File: src/rtl/fifo_umbral.sv
// rtl/fifo_umbral.sv - parametrised synchronous FIFO with thresholds and sticky errors
// Inputs : clk, reset (async, active-low), en, wr, rd, err_clr, data_in,
//          umbral_alto (almost-full level), umbral_bajo (almost-empty level)
// Outputs: data_out/valid_out (registered read data + strobe), outFull, outEmpty,
//          almostFull, almostEmpty, fifo_count, errorFull, errorEmpty (sticky)
module fifo_umbral #(
  parameter int DATA_WIDTH    = 8,
  parameter int ADDRESS_WIDTH = 3,
  parameter int BUFFER_DEPTH  = 8
) (
  input  logic                     clk,
  input  logic                     reset,
  input  logic                     en,
  input  logic                     wr,
  input  logic                     rd,
  input  logic                     err_clr,
  input  logic [DATA_WIDTH-1:0]    data_in,
  input  logic [ADDRESS_WIDTH:0]   umbral_alto,
  input  logic [ADDRESS_WIDTH:0]   umbral_bajo,
  output logic [DATA_WIDTH-1:0]    data_out,
  output logic                     valid_out,
  output logic                     outFull,
  output logic                     outEmpty,
  output logic                     almostFull,
  output logic                     almostEmpty,
  output logic [ADDRESS_WIDTH:0]   fifo_count,
  output logic                     errorFull,
  output logic                     errorEmpty
);

  localparam logic [ADDRESS_WIDTH:0]   DEPTH_C = (ADDRESS_WIDTH+1)'(BUFFER_DEPTH);
  localparam logic [ADDRESS_WIDTH:0]   CNT_ONE = (ADDRESS_WIDTH+1)'(1);
  localparam logic [ADDRESS_WIDTH-1:0] PTR_ONE = ADDRESS_WIDTH'(1);

  logic [DATA_WIDTH-1:0]    r_mem [BUFFER_DEPTH];
  logic [ADDRESS_WIDTH-1:0] r_wr_ptr;
  logic [ADDRESS_WIDTH-1:0] r_rd_ptr;
  logic [ADDRESS_WIDTH:0]   r_count;
  logic [DATA_WIDTH-1:0]    r_data_out;
  logic                     r_valid;
  logic                     r_err_full;
  logic                     r_err_empty;

  logic w_full;
  logic w_empty;
  logic w_rd_acc;
  logic w_wr_acc;
  logic w_set_ef;
  logic w_set_ee;

  assign w_full   = (r_count == DEPTH_C);
  assign w_empty  = (r_count == '0);
  assign w_rd_acc = en & rd & ~w_empty;
  // A read on the same edge frees a slot, so a full FIFO still takes the write.
  assign w_wr_acc = en & wr & (~w_full | rd);
  assign w_set_ef = en & wr & w_full & ~rd;
  assign w_set_ee = en & rd & w_empty;

  // Storage is not reset; contents are only meaningful between the pointers.
  always_ff @(posedge clk) begin
    if (w_wr_acc) begin
      r_mem[r_wr_ptr] <= data_in;
    end
  end

  always_ff @(posedge clk or negedge reset) begin
    if (!reset) begin
      r_wr_ptr    <= '0;
      r_rd_ptr    <= '0;
      r_count     <= '0;
      r_data_out  <= '0;
      r_valid     <= 1'b0;
      r_err_full  <= 1'b0;
      r_err_empty <= 1'b0;
    end else begin
      r_valid <= w_rd_acc;
      if (w_wr_acc) begin
        r_wr_ptr <= r_wr_ptr + PTR_ONE;
      end
      if (w_rd_acc) begin
        r_rd_ptr   <= r_rd_ptr + PTR_ONE;
        r_data_out <= r_mem[r_rd_ptr];
      end
      case ({w_wr_acc, w_rd_acc})
        2'b10:   r_count <= r_count + CNT_ONE;
        2'b01:   r_count <= r_count - CNT_ONE;
        default: r_count <= r_count;
      endcase
      // Freeze (en=0) also holds the error flags; a new error beats a clear.
      if (en) begin
        if (w_set_ef) begin
          r_err_full <= 1'b1;
        end else if (err_clr) begin
          r_err_full <= 1'b0;
        end
        if (w_set_ee) begin
          r_err_empty <= 1'b1;
        end else if (err_clr) begin
          r_err_empty <= 1'b0;
        end
      end
    end
  end

  assign data_out    = r_data_out;
  assign valid_out   = r_valid;
  assign fifo_count  = r_count;
  assign outFull     = w_full;
  assign outEmpty    = w_empty;
  assign almostFull  = (r_count >= umbral_alto);
  assign almostEmpty = (r_count <= umbral_bajo);
  assign errorFull   = r_err_full;
  assign errorEmpty  = r_err_empty;

endmodule

File: config.mk
export PLATFORM = ihp-sg13g2
export DESIGN_NAME = fifo_umbral
export DESIGN_NICKNAME = d
export VERILOG_FILES = /design/src/rtl/fifo_umbral.sv
export SDC_FILE = /design/constraint.sdc
export NUM_CORES = 1
export LEC_CHECK = 0
export BUFFER_PORTS_ARGS = -buffer_cell sg13g2_buf_2
export CORE_UTILIZATION = 53
export CTS_BUF_LIST = sg13g2_buf_16
export DETAILED_ROUTE_END_ITERATION = 6
export PLACE_DENSITY = 0.78
export SKIP_CTS_REPAIR_TIMING = 1
export SLEW_MARGIN = 20
export SYNTH_ARGS = -nofsm -noshare
export SYNTH_HDL_FRONTEND = slang
export SYNTH_SLANG_ARGS = --single-unit
File: constraint.sdc
create_clock -name clk -period 1 [get_ports clk]
set_input_delay 0.05 -clock clk [delete_from_list [all_inputs] [get_ports clk]]
set_output_delay 0.05 -clock clk [all_outputs]
set_load 0.03 [all_outputs]
# == Word-level counts from Yosys, hierarchy flattened ==
# Memories as Yosys holds them, arrays and structs flattened. A register that Yosys moved wholly into a read port is not among the register bits.
# Index checks and enable logic that the tools add are counted.
# word_totals
ram_bits,64
output_inout_bits,19
input_bits,22
n_memories,1
elab_cells,40
reg_bits,13
# classes
muxes,6
n_eq_ne,3
reduce_logical,7
add_sub_neg,4
bitwise_logic,11
magnitude_cmp,2
# memory_table
memory,words,width,rd,rd_clocked_by_memory_dff,write_ports,line_no,source
r_mem,8,8,1,1,1,35,logic [DATA_WIDTH-1:0] r_mem [BUFFER_DEPTH];
# ops
cell,n
case mux 4 bit (2 select lines),1
AND 1 bit,7
"adder 3 x 1 -> 3 bit, second input constant",2
nonzero test 2 bit,3
2-to-1 mux 1 bit,5
"adder 4 x 1 -> 4 bit, second input constant",1
"equality test 4 bit, second input constant",1
>= comparator 4 bit,1
less-or-equal comparator 4 bit,1
logical NOT 4 bit,1
AND reduction 2 bit,2
"subtractor 4 x 1 -> 4 bit, second input constant",1
inverter 1 bit,3
"equality test 2 x 1 -> 1 bit, second input constant",1
"equality test 2 bit, second input constant",1
logical NOT 1 bit,1
OR 1 bit,1

# == Depth between registers and ports, before layout ==
# Gate-level depths: netlist (run 1).
# logic_depth
word_depth,6
mapped_depth,6
ltp_nobuf,4

# == Worst setup path after synthesis (run 1) ==
# OpenSTA, ideal clock, no wires.
# synth_timing
kind,register to register
from,reg r_count[2] (netlist: fifo_count[2])
to,reg r_count[2] (netlist: fifo_count[2])
setup_slack_ps,-245
stages_incl_launch_ff,7
setup_ps,127
t_arrival_ps,1118
path_cell_list,dfrbpq_1 buf_8 nor4_2 nor2_1 buf_4 a22oi_1 xnor2_1
# synth_via
elab_cells_between_ends,13
classes_between,add/sub: 2; eq/ne: 3; mux: 1; bitwise: 5; reduce/logical: 2
# synth_rtl
element,line_no,source
"start, declared",38,logic [ADDRESS_WIDTH:0] r_count;
"start signal, assigned",85,2'b10: r_count <= r_count + CNT_ONE;
"start signal, assigned",86,2'b01: r_count <= r_count - CNT_ONE;
"start signal, assigned",87,default: r_count <= r_count;
logical NOT 4 bit (*),52,assign w_empty = (r_count == '0);
net outEmpty,23,"output logic outEmpty,"
inverter 1 bit (*),53,assign w_rd_acc = en & rd & ~w_empty;
AND 1 bit (*),53,
equality test 2 x 1 -> 1 bit / equality test 2 bit (equally long branches),84,"case ({w_wr_acc, w_rd_acc})"
case mux 4 bit (2 select lines) / nonzero test 2 bit (equally long branches),n/a,
# Mark *: on every way through the listed nets, which the timed path passes. The rest lies on a longest branch.
# A chain may end at the register's enable or synchronous reset.

# == Final worst setup path (run 1) ==
# layout_timing
from,reg r_count[1] (netlist: fifo_count[1])
to,out almostEmpty
# layout_via
elab_chain_cells,1
# layout_rtl
element,line_no,source
less-or-equal comparator 4 bit,111,assign almostEmpty = (r_count <= umbral_bajo);
"end, declared",25,"output logic almostEmpty,"
# Every way passes these cells.

==> reports/results.txt, run 1 <==
Total Routing Usage GR - 7.20%
Max-slew violations - 0
Remaining antenna violation count - 0
Fmax - 988 MHz
Main synth FF type - dfrbpq_1
CP max stage cell - dfrbpq_2
Failing checks - max-fanout violations, negative setup slack
DR DRC count - 0
Commonest cells in the netlist - 85 x dfrbpq_1, 66 x mux2_1, 17 x a21oi_1
Tmin final - 1.01 ns
Place WS - 0.00701 ns
Crit-path max cell delay - 0.20 ns
Pwr Density - 1610 nW/um^2
Syn Area/Cell - 24.4 um^2
Sequential fraction of the synthesis area - 56.9%
Die ar. - 23300 um^2
Gr ovfl total - 0
Tap Cells - 0
Vias in the first global route - 2869
Fin Hold WS - 0.0329 ns
Area delta synth->final - 29.4%
Most common cell in the netlist - dfrbpq_1
CTS Sinks - 85
RSZ-0062 raised after global routing - yes
Setup crit start kind - flip-flop
TritonCTS clock tree - done
Clock Power Share - 23.5%
Drt first-iter violations - 142
H-tree levels - 4
CTS buffer count - 17
Starting Density - 55.1%
Setup tns final - -0.0217 ns
Metal3 Wirelength - 5130 um
Initial antenna violation count - 0
Die Y-Extent - 153 um
Rows - 30
DR vias/cell - 5.66
Per-cell routed wire length - 25.4 um
Fin. Hold Viols - 0
I/O Buffers - 40
Sw Share - 22.3%
Vias after detailed routing - 2664
First-pass GRT wire length - 18700 um
Worst-case clock buffer depth - 2
Clock Skew - 0.00601 ns
DP HPWL - 8550 um
Ratio of cells with drive above 1 in the final layout - 20.6%
Root Buffer - buf_16
Yosys reg bits - 85
Mapped Area - 7320 um^2
Final WL - 12000 um
Leakage power - 0.321 uW
I/O pin cnt - 41
Synthesized netlist cell count - 300
Logic pwr share - 27.2%
Diode count - 0
Area leader, netlist - dfrbpq_1
Net Switching - 3400 uW
P_int - 11900 uW
Critical Path Sink Type - primary output
Slew HR - 90.8%
Hold Crit Depth - 2
Arrival @ worst endpoint - 0.96 ns
Worst Path Required - 0.95 ns
Post-synth top area share - 56.9%
Worst-Skew Late Latency - 0.21 ns
Synth area leaders - dfrbpq_1 57%, mux2_1 16%, mux4_1 8.3%
Worst-path cell chain - buf_8 -> nand2b_1 -> nand3b_1 -> a22oi_1 -> o21ai_1 -> buf_2
DR pass1 iterations - 4
Endpoints failing setup - 3
Metal2 WL - 6640 um
Tightest Pin Transition - 0.230 ns
Synthesis Warnings - 1
Hold Crit Class - in -> reg
FF-to-FF path depth - 6
Reg clk slew, reported paths - 0.03 ns
Routability cong. - 0.490
Crit Path Class - reg -> out
Period Utilization, post-route - 101%
Max FO, Critical Path - 5
Reg power frac - 49.3%
Metal4 routed WL - 204 um
Peak supply drop - 16.8 mV
Cell variety after synth - 31
Max-fanout violation count - 1
CORE AREA - 13300 um^2
Status - finished with violations
Final worst slack - -0.0117 ns
Nets@finish - 480
Pin count of the biggest net entering global routing - 17
Die width - 153 um
Max Cap Viol - 0
-- final timing paths --
check | startpoint | endpoint | slack [ns]
setup / recovery | fifo_count[1]$_DFFE_PN0P_ | almostEmpty | -0.01
hold reg to reg | errorEmpty$_DFFE_PN0P_ | errorEmpty$_DFFE_PN0P_ | 0.28
setup reg to reg | fifo_count[1]$_DFFE_PN0P_ | r_rd_ptr[2]$_DFFE_PN0P_ | -0.01
hold / removal | rd | fifo_count[0]$_DFFE_PN0P_ | 0.03
max in group asynchronous | reset | data_out[5]$_DFFE_PN0P_ | 0.67
min in group asynchronous | reset | r_wr_ptr[2]$_DFFE_PN0P_ | 0.07
-- cell type report --
cell class / count / area [um^2]
Sequential cell: 85 / 4170
Inverter: 5 / 27.2
Clock buffer: 17 / 771
Fill cell: 542 / 3810
Multi-Input combinational cell: 189 / 2880
Timing Repair Buffer: 96 / 1070
Tie cell: 64 / 464
Clock inverter: 15 / 81.6
-- critical path: cells and delay by family (launching register included) --
kind / cells / cell delay [ns]
buf+inv: 2 / 0.20
flops: 1 / 0.20
compound gates: 2 / 0.20
simple gates: 2 / 0.14
-- metrics by stage --
step	area, um^2	cells	power [uW]	util [%]
global placement	8390	429	11300	63.1
floorplan	7810	363	10400	-
CTS	9240	461	15100	69.6
global route	9470	471	15900	71.3
finish	9470	471	15300	71.3
detailed placement	8390	429	11400	63.1
-- sequential cells by signal (all words and copies together), names as in the netlist --
| name | flops |
|---|---|
| valid_out | 1 |
| data_out | 8 |
| errorEmpty | 1 |
| r_wr_ptr | 3 |
| r_rd_ptr | 3 |
| r_mem | 64 |
| errorFull | 1 |
| fifo_count | 4 |
-- per-layer routing --
layer	vias up	part of all wire [%]	track usage (%)
Metal2	1205	55	18.3
Metal4	0	1.7	0.294
Metal3	29	43	11.1
Metal5	-	0	0
Metal1	1430	-	-
-- kinds of logic (layout without fill, tap and decap cells) --
group / after synthesis / count (layout) / synth area share [%]
other: 1 / 64 / 0.0992
muxes: 82 / 82 / 24.7
AOI/OAI and AO/OA: 30 / 30 / 3.89
buffers and inverters: 25 / 133 / 3.84
DFF: 85 / 85 / 56.9
and+or+nand+nor: 68 / 68 / 8.78
xor gates and xnor gates: 9 / 9 / 1.79
-- layout by cell type, fill, tap and decap left out, drive strengths merged --
cell type and n:
nor2 12, and2 2, nor3 4, nand3b 2
nand2b 8, mux2 66, xor2 2, dfrbpq 85
nor4 3, mux4 16, a22oi 4, and4 2
nand3 6, nand4 4, xnor2 7, inv 20
and3 2, o21ai 8, buf 113, a21oi 18
nor2b 14, nand2 9, tiehi 64
-- power groups by stage --
| stage | Sequential, uW | Clock, uW | Combinational [uW] |
|---|---|---|---|
| finish | 7520 | 3590 | 4140 |
| CTS | 7510 | 3630 | 3910 |
| detailed placement | 7540 | 0 | 3870 |
| global placement | 7500 | 0 | 3790 |
| floorplan | 7540 | 0 | 2830 |
| global route | 7670 | 3770 | 4470 |
Note: power is estimated with default switching activity, not from simulation.
==> run 2, diff against run 1 <==
Settings changed: CORE_UTILIZATION 53 to 40, MAX_ROUTING_LAYER set to Metal4, PLACE_DENSITY 0.78 to unset.
==> run 2 against run 1 <==
  * The flow still finishes with violations (max-fanout violations, negative setup slack)
  * Sequential power shrank 0.5%
  * Count of clock-buffer cells in the layout is the same
  * Largest cell class unchanged
  * Register-to-register slack lost 0.06 ns
  * Setup slack lost 0.064 ns
  * Via count grew 1.4%
  * Worst hold slack gained 0.042 ns
  * Global-route usage grew 1.1 points
  * Core utilization shrank 16 points
  * Critical path depth grew 1
==> reports/results.txt, run 2 (same netlist as run 1, synthesis figures left out) <==
Per-cell routed wire length - 26.4 um
I/O pin cnt - 41
CP dominant cell by count - buf_8
Net Switching - 3560 uW
CORE AREA - 17800 um^2
Vias after detailed routing - 2702
DR DRC count - 0
Clock Skew - 0.00378 ns
Diode count - 0
Initial antenna violation count - 0
Final WL - 12600 um
RSZ-0062 raised after global routing - yes
Fin. Hold Viols - 0
H-tree levels - 4
Most common cell after layout, fill and taps aside - dfrbpq_1
Tmin final - 1.08 ns
Worst-Skew Late Latency - 0.21 ns
Leakage power - 0.590 uW
Total Routing Usage GR - 8.32%
Reg power frac - 47.5%
Max-slew violations - 0
Metal2 WL - 7220 um
Tot Pwr - 15800 uW
Multi-input gate area - 2940 um^2
Tap Cells - 0
Levels on crit path - 7
Status - finished with violations
CTS Sinks - 85
Reg clk slew, reported paths - 0.03 ns
Rows - 35
CP delay by family, top - buffers and inverters
WP buf/inv - 4
Crit Path Class - reg -> reg
Remaining antenna violation count - 0
Core Util, Final - 55.0%
Fmax - 930 MHz
Die Y-Extent - 170 um
Drt first-iter violations - 122
Period Utilization, post-route - 108%
Max FO, Critical Path - 5
Vias in the first global route - 2904
Area delta synth->final - 34.0%
Largest Register - r_mem
Setup crit start kind - flip-flop
DR vias/cell - 5.66
Pwr Density - 1610 nW/um^2
Crit-path max cell delay - 0.20 ns
FF-to-FF path depth - 7
Die ar. - 29000 um^2
Commonest non-fill, non-tap cells in the layout - 81 x dfrbpq_1, 66 x mux2_1, 64 x tiehi, 52 x buf_2, 21 x buf_16
I/O Buffers - 40
Arrival @ worst endpoint - 1.17 ns
Endpoints failing setup - 54
Final instance area - 9810 um^2
Reg2reg start - fifo_count[1]$_DFFE_PN0P_
Tightest Pin Transition - 0.216 ns
Metal3 Wirelength - 5320 um
Worst reg2reg endpoint - r_rd_ptr[0]$_DFFE_PN0P_
Logic pwr share - 29.5%
Nets@finish - 486
Max-fanout violation count - 1
Ratio of cells with drive above 1 in the final layout - 26.4%
Starting Density - 41.0%
DR pass1 iterations - 4
Max Cap Viol - 0
Register-to-register setup slack - -0.08 ns
Pin count of the biggest net entering global routing - 17
DP HPWL - 8980 um
Slew HR - 91.4%
Worst Path Required - 1.09 ns
Final worst slack - -0.0756 ns
P_int - 12200 uW
Hold Crit Class - in -> async
Sw Share - 22.6%
Setup tns final - -1.36 ns
Root Buffer - buf_16
Worst-case clock buffer depth - 2
First-pass GRT wire length - 19300 um
Failing checks - max-fanout violations, negative setup slack
Max FFs per register - 64
CTS buffer count - 17
Worst-path cell chain - buf_8 -> buf_8 -> nor4_2 -> nor2_2 -> buf_8 -> buf_8 -> xor2_1
Max Used Layer - Metal4
FF/Latch Area - 4170 um^2
Metal4 routed WL - 51 um
Routability cong. - 0.554
Die width - 170 um
Fill cells - 899
Critical Path Sink Type - flip-flop
TritonCTS clock tree - done
Peak supply drop - 19.3 mV
DP Area - 8440 um^2
Clock Power Share - 23.0%
Gr ovfl total - 0
CP max stage cell - nor4_2
-- run 2: cell types whose count changed in the layout (fill, tap and decap cells not counted), sizes merged --
| cell | before | now |
|---|---|---|
| buf | 113 | 119 |
-- run 2: area by class of cell --
type                    count  area share (%)
clock buffers              17            7.86
clock inverters            15           0.832
inverters                   5           0.277
multi-input cells         189            29.9
flip-flops and latches     85            42.5
tie cells                  64            4.74
repair buffers            102            13.8
-- run 2: worst max-delay path by stage --
stage	slack (ns)	to	from
final	-0.08	r_rd_ptr[0]$_DFFE_PN0P_	fifo_count[1]$_DFFE_PN0P_
after global routing	-0.12	r_mem[5][2]$_DFFE_PP_	fifo_count[1]$_DFFE_PN0P_
after CTS	-0.25	almostEmpty	fifo_count[1]$_DFFE_PN0P_
after detailed placement	-0.007	almostEmpty	fifo_count[1]$_DFFE_PN0P_
after global placement	-0.01	r_mem[1][5]$_DFFE_PP_	wr
after floorplan	-0.16	fifo_count[2]$_DFFE_PN0P_	fifo_count[3]$_DFFE_PN0P_
-- run 2: power groups by stage --
stage,combinational (uW),sequential (uW),clock [uW]
3_5_place_dp,4020,7500,0
3_3_place_gp,3970,7480,0
5_1_grt,5010,7630,3800
2_1_floorplan,2830,7540,0
6_report,4650,7480,3630
4_1_cts,4050,7470,3680
-- run 2: per-layer routing --
layer / vias to the layer above / global-route usage (%)
Metal1: 1446 / -
Metal2: 1239 / 15.6
Metal3: 17 / 9.15
Metal4: 0 / 0
Metal5: - / -
-- run 2: worst reg2reg max path: stages, from the launching register on --
cell and delay [ns]:
dfrbpq_2 0.19, buf_8 0.08, buf_8 0.07, nor4_2 0.20
nor2_2 0.12, buf_8 0.12, buf_8 0.08, xor2_1 0.09
-- run 2: metrics by stage --
step | hold WS [ns] | setup WS, ns | instances
finish | 0.0752 | -0.0756 | 477
floorplan | 0.131 | -0.163 | 363
global placement | 0.274 | -0.0116 | 433
global route | 0.0653 | -0.122 | 477
detailed placement | 0.283 | -0.00663 | 433
CTS | 0.0616 | -0.253 | 465
==> run 3, diff against run 2 <==
Settings changed: PLACE_DENSITY set to 0.62, RECOVER_POWER set to 25.
==> run 3 against run 2 <==
  * The run still ends with max-fanout violations, negative setup slack unresolved
  * Non-clock buffer count fell by 10
  * Combinational power fell by 8.2%
  * Register-to-register slack improved by 0.04 ns
  * Via count fell by 6.1%
  * Fmax rose by 0.69%
  * Largest power group unchanged
  * Critical endpoint is now almostEmpty
  * Worst hold slack got worse by 0.038 ns
==> reports/results.txt, run 3 (same netlist as run 1, synthesis figures left out) <==
Tap Cells - 0
Endpoints failing setup - 12
DP HPWL - 8660 um
Clock Skew - 0.00623 ns
TritonCTS clock tree - done
Worst-Skew Late Latency - 0.21 ns
Remaining antenna violation count - 0
Max FFs per register - 64
Critical Path Sink Type - primary output
Peak supply drop - 23.2 mV
Worst-case clock buffer depth - 2
Crit Path Class - reg -> out
Tmin final - 1.07 ns
Commonest non-fill, non-tap cells in the layout - 81 x dfrbpq_1, 66 x mux2_1, 64 x tiehi, 46 x buf_2, 26 x buf_1
CTS Sinks - 85
Fmax - 936 MHz
Reg clk slew, reported paths - 0.03 ns
Final instance area - 9470 um^2
DR vias/cell - 5.48
Tightest Pin Transition - 0.226 ns
Vias in the first global route - 2771
Fin Hold WS - 0.0374 ns
H-tree levels - 4
I/O pin cnt - 41
Ratio of cells with drive above 1 in the final layout - 21.4%
Final WL - 12200 um
First-pass GRT wire length - 19300 um
Area delta synth->final - 29.4%
Pin count of the biggest net entering global routing - 17
Die ar. - 29000 um^2
Drt first-iter violations - 112
CTS buffer count - 17
Setup crit start kind - flip-flop
Vias after detailed routing - 2537
FF-to-FF path depth - 7
Root Buffer - buf_16
Die width - 170 um
Worst Path Required - 0.95 ns
DP Area - 8380 um^2
Gr ovfl total - 0
Hold Startpoint - rd
Largest Register - r_mem
Pwr Density - 1620 nW/um^2
Routability cong. - 0.554
Most common cell after layout, fill and taps aside - dfrbpq_1
Tot Pwr - 15300 uW
Hold Crit Depth - 2
Initial antenna violation count - 0
Endpoint, Worst Hold - fifo_count[0]$_DFFE_PN0P_
RSZ-0062 raised after global routing - yes
Failing checks - max-fanout violations, negative setup slack
DR pass1 iterations - 4
I/O Buffers - 40
Starting Density - 41.0%
CORE AREA - 17800 um^2
Reg2reg start - fifo_count[1]$_DFFE_PN0P_
Worst reg2reg endpoint - fifo_count[2]$_DFFE_PN0P_
Hold Crit Class - in -> reg
Setup tns final - -0.301 ns
Status - finished with violations
Fin. Hold Viols - 0
Leakage power - 0.596 uW
Slew HR - 91.0%
Rows - 35
Final worst slack - -0.0682 ns
Register-to-register setup slack - -0.04 ns
Max FO, Critical Path - 6
Diode count - 0
Max Cap Viol - 0
Period Utilization, post-route - 107%
Arrival @ worst endpoint - 1.02 ns
Max-slew violations - 0
Die Y-Extent - 170 um
Max-fanout violation count - 1
DR DRC count - 0
Total Routing Usage GR - 8.32%
Nets@finish - 476
Per-cell routed wire length - 26.4 um
run 3: cell types whose count changed in the layout (fill, tap and decap cells not counted), moves of 2 or more:
cell,delta
a21oi_1,+5
inv_1,-4
buf_8,-2
buf_4,-6
buf_2,-6
nor2_2,-2
a21oi_2,-5
buf_1,+7
buf_16,-3
nor2_1,+2
run 3: how the worst max path moves through the flow:
stage | slack [ns] | start | end | cells past startpoint
3_3_place_gp | 0.03 | r_rd_ptr[1]$_DFFE_PN0P_ | data_out[2]$_DFFE_PN0P_ | 6
5_1_grt | -0.13 | fifo_count[1]$_DFFE_PN0P_ | almostEmpty | 7
4_1_cts | -0.22 | fifo_count[1]$_DFFE_PN0P_ | almostEmpty | 7
2_1_floorplan | -0.16 | fifo_count[3]$_DFFE_PN0P_ | fifo_count[2]$_DFFE_PN0P_ | 6
3_5_place_dp | 0.02 | fifo_count[1]$_DFFE_PN0P_ | almostEmpty | 7
6_report | -0.07 | fifo_count[1]$_DFFE_PN0P_ | almostEmpty | 7
run 3: layout make-up:
class	count	area (um^2)
inverter	5	27.2
clock inverter	11	59.9
sequential	85	4170
fill	961	8380
tie	64	464
multi-input combinational	189	2890
clock buffer	17	771
timing repair buffer	92	1080
run 3: power by group:
| group | total, uW | internal [uW] | switching (uW) |
|---|---|---|---|
| clock | 3590 | 2480 | 1110 |
| combinational | 4270 | 2590 | 1680 |
| sequential | 7490 | 6860 | 623 |
run 3: layer usage:
metal	up-vias	global-route usage (%)	wire (um)
Metal1	1419	-	-
Metal2	1106	15.3	6850
Metal3	12	9.31	5350
Metal4	0	0	33
Metal5	-	-	0
run 3: through the flow:
step | utilization (%) | worst slack, ns | cells
floorplan | - | -0.163 | 363
global placement | 47.0 | 0.0325 | 422
detailed placement | 47.0 | 0.0151 | 422
CTS | 51.6 | -0.223 | 450
global route | 53.1 | -0.133 | 463
finish | 53.1 | -0.0682 | 463
run 3: worst max-delay path, cell delays in order, from the launching register on:
cell	delay, ns
dfrbpq_1	0.19
buf_2	0.10
buf_8	0.08
nand2b_1	0.07
nand3b_1	0.08
a22oi_1	0.10
o21ai_1	0.07
buf_2	0.12
